[config.mk]
export PLATFORM = ihp-sg13g2
export DESIGN_NAME = button_events
export DESIGN_NICKNAME = d
export VERILOG_FILES = /design/src/rtl/clock_pkg.sv /design/src/rtl/key_repeat.sv /design/src/rtl/button_events.sv
export SDC_FILE = /design/constraint.sdc
export NUM_CORES = 1
export LEC_CHECK = 0
export ABC_AREA = 1
export BUFFER_PORTS_ARGS = -buffer_cell sg13g2_buf_2
export CORE_MARGIN = 20
export CORE_UTILIZATION = 55
export CTS_CLUSTER_DIAMETER = 100
export DETAILED_ROUTE_END_ITERATION = 8
export HOLD_SLACK_MARGIN = 0.12
export PLACE_DENSITY = 0.75
export SLEW_MARGIN = 0
export SYNTH_ARGS = -nofsm -noshare
export SYNTH_HDL_FRONTEND = slang
export SYNTH_SLANG_ARGS = --single-unit
[constraint.sdc]
create_clock -name clock -period 2.4 [get_ports clock]
set_clock_uncertainty 0.05 [all_clocks]
set_input_delay 0.24 -clock clock [delete_from_list [all_inputs] [get_ports clock]]
set_output_delay 0.24 -clock clock [all_outputs]
set_load 0.02 [all_outputs]
[src/rtl/clock_pkg.sv]
// Shared state encodings and default cycle counts for the watch button front end.
package clock_pkg;

    typedef enum logic [1:0] {
        IDLE   = 2'd0,
        DELAY  = 2'd1,
        REPEAT = 2'd2
    } rep_state_t;

    typedef enum logic [1:0] {
        M_IDLE      = 2'd0,
        M_HELD      = 2'd1,
        M_LONG_DONE = 2'd2
    } mode_state_t;

    localparam int unsigned DEF_LONG_PRESS_CYC = 32'd200_000_000;
    localparam int unsigned DEF_HOLD_DELAY_CYC = 32'd50_000_000;
    localparam int unsigned DEF_REPEAT_CYC     = 32'd10_000_000;

    // Terminal counter value for a phase lasting n cycles.
    function automatic logic [31:0] last_cnt(input int unsigned n);
        return 32'(n - 32'd1);
    endfunction

endpackage

[src/rtl/key_repeat.sv]
// Press pulse plus auto-repeat for one add/sub button; suppress_i kills the pulse
// issued from the current sample without disturbing the FSM.
module key_repeat
    import clock_pkg::*;
#(
    parameter int unsigned HOLD_DELAY_CYC = DEF_HOLD_DELAY_CYC,
    parameter int unsigned REPEAT_CYC     = DEF_REPEAT_CYC
) (
    input  logic clock,
    input  logic reset,
    input  logic btn_i,
    input  logic suppress_i,
    output logic pulse_o
);

    localparam logic [31:0] HOLD_LAST   = last_cnt(HOLD_DELAY_CYC);
    localparam logic [31:0] REPEAT_LAST = last_cnt(REPEAT_CYC);

    rep_state_t  state_q, state_d;
    logic [31:0] cnt_q, cnt_d;
    logic        prev_q, prev_d;
    logic        pulse_q, pulse_d;
    logic        fire_s;

    // Next-state, counter and pulse decode; release takes priority over terminal count.
    always_comb begin
        state_d = state_q;
        cnt_d   = cnt_q;
        fire_s  = 1'b0;
        prev_d  = btn_i;
        case (state_q)
            IDLE: begin
                cnt_d = 32'd0;
                if (btn_i && !prev_q) begin
                    fire_s  = 1'b1;
                    state_d = DELAY;
                end else begin
                    state_d = IDLE;
                end
            end
            DELAY: begin
                if (!btn_i) begin
                    state_d = IDLE;
                    cnt_d   = 32'd0;
                end else if (cnt_q == HOLD_LAST) begin
                    fire_s  = 1'b1;
                    state_d = REPEAT;
                    cnt_d   = 32'd0;
                end else begin
                    cnt_d = cnt_q + 32'd1;
                end
            end
            REPEAT: begin
                if (!btn_i) begin
                    state_d = IDLE;
                    cnt_d   = 32'd0;
                end else if (cnt_q == REPEAT_LAST) begin
                    fire_s = 1'b1;
                    cnt_d  = 32'd0;
                end else begin
                    cnt_d = cnt_q + 32'd1;
                end
            end
            default: begin
                state_d = IDLE;
                cnt_d   = 32'd0;
            end
        endcase
        pulse_d = fire_s & ~suppress_i;
    end

    // State registers; previous level resets high so a held key is ignored.
    always_ff @(posedge clock or posedge reset) begin
        if (reset) begin
            state_q <= IDLE;
            cnt_q   <= 32'd0;
            prev_q  <= 1'b1;
            pulse_q <= 1'b0;
        end else begin
            state_q <= state_d;
            cnt_q   <= cnt_d;
            prev_q  <= prev_d;
            pulse_q <= pulse_d;
        end
    end

    assign pulse_o = pulse_q;

endmodule

[src/rtl/button_events.sv]
// Turns debounced mode/add/sub levels into single-cycle watch commands:
// mode short/long classification, add/sub press with auto-repeat and conflict masking.
module button_events
    import clock_pkg::*;
#(
    parameter int unsigned LONG_PRESS_CYC = DEF_LONG_PRESS_CYC,
    parameter int unsigned HOLD_DELAY_CYC = DEF_HOLD_DELAY_CYC,
    parameter int unsigned REPEAT_CYC     = DEF_REPEAT_CYC
) (
    input  logic clock,
    input  logic reset,
    input  logic mode_i,
    input  logic add_i,
    input  logic sub_i,
    output logic mode_short_o,
    output logic mode_long_o,
    output logic add_pulse_o,
    output logic sub_pulse_o
);

    localparam logic [31:0] LONG_LAST = last_cnt(LONG_PRESS_CYC);

    logic conflict_s;
    assign conflict_s = add_i & sub_i;

    key_repeat #(.HOLD_DELAY_CYC(HOLD_DELAY_CYC), .REPEAT_CYC(REPEAT_CYC)) u_add (
        .clock      (clock),
        .reset      (reset),
        .btn_i      (add_i),
        .suppress_i (conflict_s),
        .pulse_o    (add_pulse_o)
    );

    key_repeat #(.HOLD_DELAY_CYC(HOLD_DELAY_CYC), .REPEAT_CYC(REPEAT_CYC)) u_sub (
        .clock      (clock),
        .reset      (reset),
        .btn_i      (sub_i),
        .suppress_i (conflict_s),
        .pulse_o    (sub_pulse_o)
    );

    mode_state_t m_state_q, m_state_d;
    logic [31:0] m_cnt_q, m_cnt_d;
    logic        m_prev_q, m_prev_d;
    logic        short_q, short_d;
    logic        long_q, long_d;

    // Mode classifier: any release before the long pulse counts as short.
    always_comb begin
        m_state_d = m_state_q;
        m_cnt_d   = m_cnt_q;
        m_prev_d  = mode_i;
        short_d   = 1'b0;
        long_d    = 1'b0;
        case (m_state_q)
            M_IDLE: begin
                m_cnt_d = 32'd0;
                if (mode_i && !m_prev_q) begin
                    m_state_d = M_HELD;
                end else begin
                    m_state_d = M_IDLE;
                end
            end
            M_HELD: begin
                if (!mode_i) begin
                    short_d   = 1'b1;
                    m_state_d = M_IDLE;
                    m_cnt_d   = 32'd0;
                end else if (m_cnt_q == LONG_LAST) begin
                    long_d    = 1'b1;
                    m_state_d = M_LONG_DONE;
                    m_cnt_d   = 32'd0;
                end else begin
                    m_cnt_d = m_cnt_q + 32'd1;
                end
            end
            M_LONG_DONE: begin
                m_cnt_d = 32'd0;
                if (!mode_i) begin
                    m_state_d = M_IDLE;
                end else begin
                    m_state_d = M_LONG_DONE;
                end
            end
            default: begin
                m_state_d = M_IDLE;
                m_cnt_d   = 32'd0;
            end
        endcase
    end

    // Mode FSM and registered mode event outputs.
    always_ff @(posedge clock or posedge reset) begin
        if (reset) begin
            m_state_q <= M_IDLE;
            m_cnt_q   <= 32'd0;
            m_prev_q  <= 1'b1;
            short_q   <= 1'b0;
            long_q    <= 1'b0;
        end else begin
            m_state_q <= m_state_d;
            m_cnt_q   <= m_cnt_d;
            m_prev_q  <= m_prev_d;
            short_q   <= short_d;
            long_q    <= long_d;
        end
    end

    assign mode_short_o = short_q;
    assign mode_long_o  = long_q;

endmodule

==> impl_metrics.py, run 1 <==
metrics = {
    "outcome": {
        "outcome": "finished with violations",
        "violations": "max-fanout violations",
    },
    "logic_synthesis": {
        "synth_area_mm2": 0.00934,
        "synthCells": 605,
        "ys_seq_area_frac": 0.572,
        "ys_seq_elements": 109,
        "yosysUniqueCellTypes": 26,
        "syn_avg_cell_area_um2": 15.4,
        "synth_warnings": 1,
        "synthesis.nets": 610,
    },
    "grt": {
        "grt_usage": 0.0664,
        "grt_max_degree": 17,
        "grt_pass1_vias": 4065,
        "grt_overflow_total": 0,
        "grt_pass1_wl_mm": 22.9,
        "grt_antenna_before_repair": 0,
    },
    "drt": {
        "firstDrtPassIters": 4,
        "via_per_inst": 5.97,
        "drtAntennaViolNets": 0,
        "wl_per_cell_um": 20.1,
        "vias": 4066,
        "drtIter0Drc": 184,
        "drt_drc_violations_left": 0,
        "routed_wl_mm": 13.7,
    },
    "finish": {
        "final_core_util": 0.632,
        "diodes": 0,
        "areaGrowthSynthToFinish_pct": 9.79,
        "final_cell_mix": "nor2_1, dfrbpq_1, inv_1, nor3_1, nand2_1",
        "nets": 685,
        "register_area_mm2": 0.00534,
        "design_area_mm2": 0.0103,
        "fillCellCount": 827,
        "layoutNonFillerInstCount": 681,
        "final_common_cell": "nor2_1",
        "drive_above_1_share": 0.0881,
        "multiInputGateArea_mm2": 0.00349,
    },
    "hold_path": {
        "hold_start": "u_add.cnt_q[0]$_DFF_PP0_",
        "hold_depth": 1,
        "min_path_type": "reg -> reg",
        "whs_endpoint": "u_add.cnt_q[0]$_DFF_PP0_",
    },
    "worst_setup_path": {
        "critPathLaunchType": "flop",
        "timing.critical_path.from": "m_cnt_q[0]$_DFF_PP0_",
        "critPathKind": "reg -> reg",
        "rr_startpoint": "m_cnt_q[0]$_DFF_PP0_",
        "worstPathArrival_ns": 2.43,
        "regToRegSetupSlack_ns": 0.13,
        "reg2reg_depth": 16,
        "cp_max_fo": 4,
        "timing.rr.end": "m_cnt_q[25]$_DFF_PP0_",
        "critPathRequiredTime_ns": 2.55,
        "crit_path_end_kind": "flop",
    },
    "floorplan": {
        "nWellTaps": 0,
        "placementRows": 33,
        "die_w_um": 170,
        "die_y_um": 170,
        "start_util": 0.576,
        "die_area_mm2": 0.0290,
        "core_area_mm2": 0.0162,
        "io_pins": 9,
    },
    "sta": {
        "setup_tns_ns": 0,
        "slew_viol_final": 0,
        "fin_crit_ns": 2.27,
        "period_share": 0.947,
        "max_freq_mhz": 440,
        "maxSlewHeadroom": 0.874,
        "finalWorstSetupSlack_ns": 0.128,
        "final-hold-violation-count": 0,
        "hold_slack_ns": 0.231,
        "drv_fanout": 1,
        "worst_pin_slew_ns": 0.316,
        "setup-violations-final": 0,
    },
    "power_and_ir_drop": {
        "power_density_mw_per_mm2": 344,
        "total_power_mw": 3.53,
        "vdd_drop_max_v": 0.00375,
        "leakagePower_nw": 415,
    },
    "clock_network": {
        "cts_root_buf": "buf_4",
        "cts_tree": "built",
        "cts_max_level": 4,
        "clock_latency_ns": 0.34,
        "numCtsBuffers": 17,
        "clk_pin_slew_ns": 0.04,
        "clock_path_buffers": 2,
        "cts.sinks": 109,
    },
    "place": {
        "placed_cells": 636,
        "port_buffers": 8,
        "dp_slack_ns": 0.0742,
        "post-dp-hpwl_mm": 10.3,
        "place_congestion": 0.465,
        "place_area_mm2": 0.00958,
    },
    "flow_run": {
        "drv_cap": 0,
    },
}
[metal layers]
metal	wire [um]	share of wire	vias up	GRT usage
Metal5	0	0	-	0
Metal4	352	0.026	0	0
Metal3	5650	0.41	69	0.103
Metal2	7660	0.56	1793	0.170
Metal1	-	-	2204	-
[cell type report]
| class | count | share of cell area |
|---|---|---|
| sequential | 109 | 0.521 |
| multi-input combinational | 393 | 0.340 |
| inverter | 97 | 0.0515 |
| timing repair buffer | 62 | 0.0481 |
| clock buffer | 17 | 0.0382 |
| clock inverter | 3 | 0.00159 |
[worst max-delay path by stage]
stage | to | cells after the start
after CTS | m_cnt_q[23]$_DFF_PP0_ | 17
after detailed placement | m_cnt_q[23]$_DFF_PP0_ | 17
final | m_cnt_q[25]$_DFF_PP0_ | 16
after global placement | m_cnt_q[22]$_DFF_PP0_ | 17
after floorplan | m_cnt_q[0]$_DFF_PP0_ | 1
after global routing | m_cnt_q[25]$_DFF_PP0_ | 16
[synth_stat cells]
cell,n,share of area
nand4_1,16,0.019
nor4_2,1,0.0023
dfrbpq_1,109,0.57
a22oi_1,2,0.0023
a21o_1,2,0.0027
nor2b_1,13,0.013
or2_1,1,0.00097
inv_1,97,0.057
a221oi_1,1,0.0016
nor2_2,1,0.0012
nand2b_2,1,0.0016
a21oi_1,12,0.012
o21ai_1,12,0.012
nand2_2,1,0.0012
buf_1,6,0.0047
and3_1,2,0.0027
nor3_2,12,0.021
nand2_1,64,0.050
nand2b_1,4,0.0039
nor4_1,9,0.010
nor2b_2,4,0.0054
nand3b_1,1,0.0014
nor2_1,119,0.092
nor3_1,91,0.088
nand3_1,18,0.017
and2_1,6,0.0058
[state kept, by name, indices dropped and copies added (netlist names)]
register	flops
u_sub.prev_q	1
u_add.prev_q	1
m_prev_q	1
u_add.pulse_o	1
u_sub.pulse_o	1
u_add.cnt_q	32
u_sub.cnt_q	32
u_add.state_q	2
mode_short_o	1
m_cnt_q	32
u_sub.state_q	2
mode_long_o	1
m_state_q	2
[worst max-delay path, stage by stage (launching register included)]
cell and delay [ns]:
dfrbpq_1 0.21, nand3_1 0.13, nor2b_2 0.10, nand2_2 0.07, nor2b_2 0.08, nand2_2 0.08
nor3_2 0.13, nand4_1 0.19, nor3_2 0.16, nand2_2 0.11, nor3_2 0.14, and2_2 0.15
nand2_2 0.07, nor4_2 0.21, and2_1 0.15, nor2_1 0.04, nor2_1 0.08
[where the power goes]
part | total [mW] | internal, mW | switching [mW]
clock network | 0.918 | 0.507 | 0.411
logic | 0.120 | 0.0321 | 0.0880
registers | 2.49 | 2.48 | 0.00805
total | 3.53 | 3.02 | 0.507
[logic make-up after synthesis]
logic type,Yosys count,synth area share
AOI/OAI and AO/OA,29,0.0299
DFF,109,0.572
and+or+nand+nor,364,0.337
buffers and inverters,103,0.0612
[repair_timing]
item,in CTS,in global routing
hold buffers,3,0
setup endpoints to repair,0,17
setup buffers,0,22
resized for setup,0,14
hold endpoints to repair,10,0
No activity file was read; power rests on OpenSTA's default activity.
==> run 2, diff against run 1 <==
==> constraint.sdc (replaced) <==
create_clock -name clock -period 1.9 [get_ports clock]
set_clock_uncertainty 0.05 [all_clocks]
set_input_delay 0.19 -clock clock [delete_from_list [all_inputs] [get_ports clock]]
set_output_delay 0.19 -clock clock [all_outputs]
set_load 0.02 [all_outputs]
==> run 2 against run 1 <==
Critical path depth decreased by 2. First-iteration DRC count fell by 27%. Final cell count is 14% higher. The flow finishes with violations (max-fanout violations, negative setup slack). Flip-flop and latch count unchanged. Die area unchanged. Via count is 12% higher. Clock power up 37%. Maximum frequency rose by 14%. Sequential share of layout area decreased by 4.3 points. Critical path type unchanged. Count of clock-buffer cells in the layout grew 12. Total power increased by 30%. Global-route usage increased by 0.66 points.
==> impl_metrics.py, run 2 (synthesized netlist as in run 1, its figures left out) <==
metrics = {
    "clock_network": {
        "clock_latency_ns": 0.34,
        "cts_max_level": 4,
        "cts_root_buf": "buf_4",
        "cts_tree": "built",
        "numCtsBuffers": 17,
        "clk_pin_slew_ns": 0.04,
        "cts.sinks": 109,
        "clock_path_buffers": 2,
    },
    "finish": {
        "final_cell_mix": "buf_1, dfrbpq_1, nor2_1, inv_1, nor3_1",
        "multiInputGateArea_mm2": 0.00370,
        "areaGrowthSynthToFinish_pct": 19.9,
        "reg_top3": "m_cnt_q (32), u_add.cnt_q (32), u_sub.cnt_q (32)",
        "fillCellCount": 732,
        "register_area_mm2": 0.00535,
        "diodes": 0,
        "final_common_cell": "buf_1",
        "drive_above_1_share": 0.166,
        "final_core_util": 0.690,
        "nets": 765,
    },
    "worst_setup_path": {
        "cp_max_fo": 4,
        "crit_end": "u_add.cnt_q[31]$_DFF_PP0_",
        "crit_path_end_kind": "flop",
        "path_buf_inv": 1,
        "critPathRequiredTime_ns": 2.07,
        "critPathKind": "reg -> reg",
        "timing.rr.end": "u_add.cnt_q[31]$_DFF_PP0_",
        "timing.critical_path.from": "u_add.cnt_q[0]$_DFF_PP0_",
        "worst_path_max_delay_cell": "dfrbpq_2",
        "cp_top_family": "simple AND/OR/NAND/NOR gates",
        "reg2reg_depth": 14,
        "regToRegSetupSlack_ns": -0.09,
        "crit_top_cell": "nor3_2",
        "path_cells": "nand2_2 -> nor3_2 -> nand4_1 -> nor3_2 -> nand4_1 -> buf_2 -> nor3_2 -> nand4_1 -> nor3_2 -> nand3_1 -> nor3_2 -> nand3_1 -> nand2b_2 -> nor2b_2",
        "rr_startpoint": "u_add.cnt_q[0]$_DFF_PP0_",
        "max_stage_delay_ns": 0.19,
        "path_depth": 14,
        "worstPathArrival_ns": 2.16,
        "critPathLaunchType": "flop",
    },
    "outcome": {
        "outcome": "finished with violations",
        "violations": "max-fanout violations, negative setup slack",
    },
    "place": {
        "port_buffers": 8,
        "place_congestion": 0.469,
        "post-dp-hpwl_mm": 10.6,
    },
    "sta": {
        "finalWorstSetupSlack_ns": -0.0946,
        "maxSlewHeadroom": 0.858,
        "grt_setup_unrepaired": "yes",
        "setup-violations-final": 17,
        "final-hold-violation-count": 0,
        "worst_pin_slew_ns": 0.355,
        "period_share": 1.05,
        "drv_fanout": 1,
        "hold_slack_ns": 0.244,
        "max_freq_mhz": 501,
        "fin_crit_ns": 1.99,
        "slew_viol_final": 0,
    },
    "grt": {
        "grt_overflow_total": 0,
        "grt_pass1_wl_mm": 25.2,
        "grt_pass1_vias": 4484,
        "grt_max_degree": 17,
        "grt_usage": 0.0730,
        "grt_antenna_before_repair": 0,
    },
    "floorplan": {
        "die_y_um": 170,
        "placementRows": 33,
        "die_area_mm2": 0.0290,
        "nWellTaps": 0,
        "core_area_mm2": 0.0162,
        "die_w_um": 170,
        "start_util": 0.576,
        "io_pins": 9,
    },
    "power_and_ir_drop": {
        "leakagePower_nw": 374,
        "power_density_mw_per_mm2": 409,
        "vdd_drop_max_v": 0.00633,
    },
    "drt": {
        "routed_wl_mm": 15.5,
        "firstDrtPassIters": 4,
        "drt_drc_violations_left": 0,
        "via_per_inst": 5.88,
        "wl_per_cell_um": 20.0,
        "drtIter0Drc": 135,
        "drtAntennaViolNets": 0,
        "vias": 4546,
    },
    "hold_path": {
        "min_path_type": "reg -> reg",
    },
    "flow_run": {
        "drv_cap": 0,
    },
}
==> run 2: power breakdown <==
part / internal [mW] / switching [mW]
clock: 0.711 / 0.553
sequential: 3.14 / 0.00840
combinational: 0.0481 / 0.123
total: 3.90 / 0.684
==> run 2: area by class of cell <==
class                   instances  share of cell area
clock buffers                  29              0.0428
clock inverters                 3             0.00146
inverters                      97              0.0485
multi-input cells             393               0.330
flip-flops and latches        109               0.478
repair buffers                142              0.0995
==> run 2: worst min path at each step <==
stage,start,end,slack [ns],cells past startpoint
after floorplan,m_cnt_q[0]$_DFF_PP0_,m_cnt_q[0]$_DFF_PP0_,0.20,1
after global placement,u_sub.cnt_q[0]$_DFF_PP0_,u_sub.cnt_q[0]$_DFF_PP0_,0.20,1
after detailed placement,m_cnt_q[0]$_DFF_PP0_,m_cnt_q[0]$_DFF_PP0_,0.21,1
after CTS,u_sub.cnt_q[0]$_DFF_PP0_,u_sub.cnt_q[0]$_DFF_PP0_,0.23,1
after global routing,m_state_q[1]$_DFFE_PP0P_,mode_short_o$_DFF_PP0_,0.26,1
final,m_state_q[1]$_DFFE_PP0P_,mode_short_o$_DFF_PP0_,0.24,1
==> run 2: repair_timing <==
action,in CTS,in global routing
setup endpoints to repair,17,50
hold buffers,4,0
pin swaps,9,21
endpoints found under the hold margin,14,0
setup buffers,71,20
gates resized for setup,9,54
==> run 2: layer usage <==
layer,GRT usage,vias up,wire (um)
Metal3,0.109,135,6200
Metal2,0.188,2036,8560
Metal4,0.00396,0,726
Metal5,0,-,0
Metal1,-,2375,-
==> run 2: metrics by stage <==
stage | cells | power, mW | setup TNS, ns | instance area (um2) | setup WS (ns)
floorplan | 605 | 3.28 | -0.514 | 9390 | -0.144
global placement | 664 | 3.34 | -0.106 | 9850 | -0.0663
detailed placement | 664 | 3.34 | -0.647 | 9850 | -0.127
CTS | 771 | 4.60 | -0.268 | 10900 | -0.0449
global route | 773 | 4.71 | -5.46 | 11200 | -0.281
finish | 773 | 4.58 | -0.912 | 11200 | -0.0946
==> run 3, diff against run 2 <==
--- a/config.mk
+++ b/config.mk
@@ -11,6 +11,7 @@
 export CORE_UTILIZATION = 55
 export CTS_CLUSTER_DIAMETER = 100
 export DETAILED_ROUTE_END_ITERATION = 8
+export GPL_TIMING_DRIVEN = 0
 export HOLD_SLACK_MARGIN = 0.12
 export PLACE_DENSITY = 0.75
 export SLEW_MARGIN = 0
==> run 3 against run 2 <==
The run still ends with max-fanout violations, negative setup slack unresolved. Setup slack worse by 0.19 ns. Wire length up 28%. Combinational power up 26%. Cell area up 12%. Register-to-register slack worse by 0.19 ns. Final cell count up 17%. Utilization up 8.0 points. Hold slack better by 0.0046 ns.
==> impl_metrics.py, run 3 (synthesized netlist as in run 1, its figures left out) <==
metrics = {
    "worst_setup_path": {
        "path_buf_inv": 3,
        "critPathKind": "reg -> reg",
        "timing.rr.end": "u_add.cnt_q[31]$_DFF_PP0_",
        "timing.critical_path.from": "u_add.cnt_q[1]$_DFF_PP0_",
        "cp_top_family": "simple AND/OR/NAND/NOR gates",
        "cp_max_fo": 3,
        "max_stage_delay_ns": 0.20,
        "crit_path_end_kind": "flop",
        "critPathLaunchType": "flop",
        "rr_startpoint": "u_add.cnt_q[1]$_DFF_PP0_",
        "critPathRequiredTime_ns": 2.08,
        "path_cells": "nand2_2 -> buf_2 -> nor3_2 -> nand4_1 -> nor3_2 -> nand4_1 -> buf_2 -> nor3_2 -> buf_2 -> nand4_1 -> nor3_2 -> nand4_1 -> nor3_2 -> nand3_1 -> nand2_1 -> nor2b_2",
        "regToRegSetupSlack_ns": -0.28,
        "path_depth": 16,
        "crit_top_cell": "nor3_2",
        "worst_path_max_delay_cell": "dfrbpq_2",
        "worstPathArrival_ns": 2.36,
        "crit_end": "u_add.cnt_q[31]$_DFF_PP0_",
        "reg2reg_depth": 16,
    },
    "hold_path": {
        "min_path_type": "reg -> reg",
    },
    "power_and_ir_drop": {
        "comb_power_share": 0.046,
        "vdd_drop_max_v": 0.00535,
        "power_density_mw_per_mm2": 372,
        "internal-power_mw": 3.90,
        "power.share.clock": 0.276,
        "leakagePower_nw": 320,
        "power_frac_seq": 0.678,
        "switchingPower_mw": 0.743,
        "swShare": 0.160,
    },
    "sta": {
        "worst_pin_slew_ns": 0.518,
        "finalWorstSetupSlack_ns": -0.280,
        "slew_viol_final": 0,
        "max_freq_mhz": 459,
        "grt_setup_unrepaired": "yes",
        "maxSlewHeadroom": 0.793,
        "setup-violations-final": 32,
        "fin_crit_ns": 2.18,
        "drv_fanout": 1,
        "final-hold-violation-count": 0,
        "period_share": 1.15,
    },
    "floorplan": {
        "die_w_um": 170,
        "die_y_um": 170,
        "io_pins": 9,
        "placementRows": 33,
        "core_area_mm2": 0.0162,
        "start_util": 0.576,
        "nWellTaps": 0,
        "die_area_mm2": 0.0290,
    },
    "finish": {
        "diodes": 0,
        "drive_above_1_share": 0.228,
        "nets": 896,
        "fillCellCount": 612,
        "reg_top3": "m_cnt_q (32), u_add.cnt_q (32), u_sub.cnt_q (32)",
        "layoutNonFillerInstCount": 902,
        "final_cell_mix": "buf_1, dfrbpq_1, inv_1, nor2_1, nor3_1",
        "final_common_cell": "buf_1",
        "areaGrowthSynthToFinish_pct": 33.7,
    },
    "grt": {
        "grt_pass1_vias": 5151,
        "grt_max_degree": 17,
        "grt_pass1_wl_mm": 31.1,
        "grt_usage": 0.0926,
        "grt_antenna_before_repair": 0,
        "grt_overflow_total": 0,
    },
    "clock_network": {
        "clk_pin_slew_ns": 0.04,
        "clock_latency_ns": 0.34,
        "cts.sinks": 109,
        "cts_tree": "built",
        "clock_path_buffers": 2,
        "cts_root_buf": "buf_4",
        "numCtsBuffers": 17,
        "cts_max_level": 4,
    },
    "drt": {
        "wl_per_cell_um": 22.0,
        "vias": 5323,
        "routed_wl_mm": 19.8,
        "via_per_inst": 5.90,
        "drtIter0Drc": 318,
        "drtAntennaViolNets": 0,
        "firstDrtPassIters": 4,
        "drt_drc_violations_left": 0,
    },
    "place": {
        "placed_cells": 639,
        "place_congestion": 0.467,
        "port_buffers": 8,
        "dp_slack_ns": -0.579,
        "post-dp-hpwl_mm": 10.4,
    },
    "outcome": {
        "violations": "max-fanout violations, negative setup slack",
        "outcome": "finished with violations",
    },
    "flow_run": {
        "drv_cap": 0,
    },
}
[run 3: how the worst min path moves through the flow]
stage / from / endpoint / slack [ns] / cells after the start
after global routing: m_prev_q$_DFF_PP1_ / m_state_q[0]$_DFFE_PP0P_ / 0.27 / 1
after global placement: m_cnt_q[0]$_DFF_PP0_ / m_cnt_q[0]$_DFF_PP0_ / 0.20 / 1
after detailed placement: u_sub.cnt_q[0]$_DFF_PP0_ / u_sub.cnt_q[0]$_DFF_PP0_ / 0.21 / 1
after floorplan: m_cnt_q[0]$_DFF_PP0_ / m_cnt_q[0]$_DFF_PP0_ / 0.20 / 1
after CTS: m_prev_q$_DFF_PP1_ / m_state_q[0]$_DFFE_PP0P_ / 0.25 / 1
final: m_prev_q$_DFF_PP1_ / m_state_q[0]$_DFFE_PP0P_ / 0.25 / 1
[run 3: through the flow]
| stage | instance area (um2) | util | total power [mW] | hold WS [ns] | setup TNS, ns |
|---|---|---|---|---|---|
| final | 12500 | 0.770 | 4.65 | 0.249 | -4.87 |
| after global placement | 9470 | 0.583 | 3.33 | 0.203 | -7.22 |
| after detailed placement | 9660 | 0.595 | 3.35 | 0.208 | -9.32 |
| after floorplan | 9390 | - | 3.28 | 0.197 | -0.514 |
| after global routing | 12500 | 0.770 | 4.77 | 0.267 | -11.15 |
| after CTS | 12000 | 0.737 | 4.60 | 0.252 | -4.58 |
[run 3: repair_timing]
action / 4_1_cts / 5_1_grt
gates cloned: 0 / 0
endpoints found under the setup margin: 38 / 77
setup buffers: 235 / 101
pin swaps: 44 / 63
hold buffers: 3 / 0
endpoints found under the hold margin: 11 / 0
resized for setup: 38 / 120
[run 3: routing by layer]
| layer | GRT usage | wire length [um] | part of all wire |
|---|---|---|---|
| Metal2 | 0.258 | 11000 | 0.55 |
| Metal3 | 0.121 | 7300 | 0.37 |
| Metal4 | 0.00999 | 1570 | 0.079 |
| Metal5 | 0 | 6 | 0.00030 |
[run 3: cell type report]
cell class                      instances  area [um2]  area share
Clock inverter                          3        16.3     0.00131
Sequential cell                       109        5350       0.428
Buffer                                  6        43.5     0.00349
Timing Repair Buffer                  267        2120       0.170
Clock buffer                           27         464      0.0372
Multi-Input combinational cell        393        3910       0.313
Inverter                               97         579      0.0463
[run 3: power by group through the flow]
stage	sequential (mW)	combinational [mW]	clock, mW
2_1_floorplan	3.19	0.0918	0
3_3_place_gp	3.19	0.141	0
3_5_place_dp	3.19	0.162	0
4_1_cts	3.15	0.176	1.28
5_1_grt	3.15	0.234	1.39
6_report	3.15	0.216	1.28
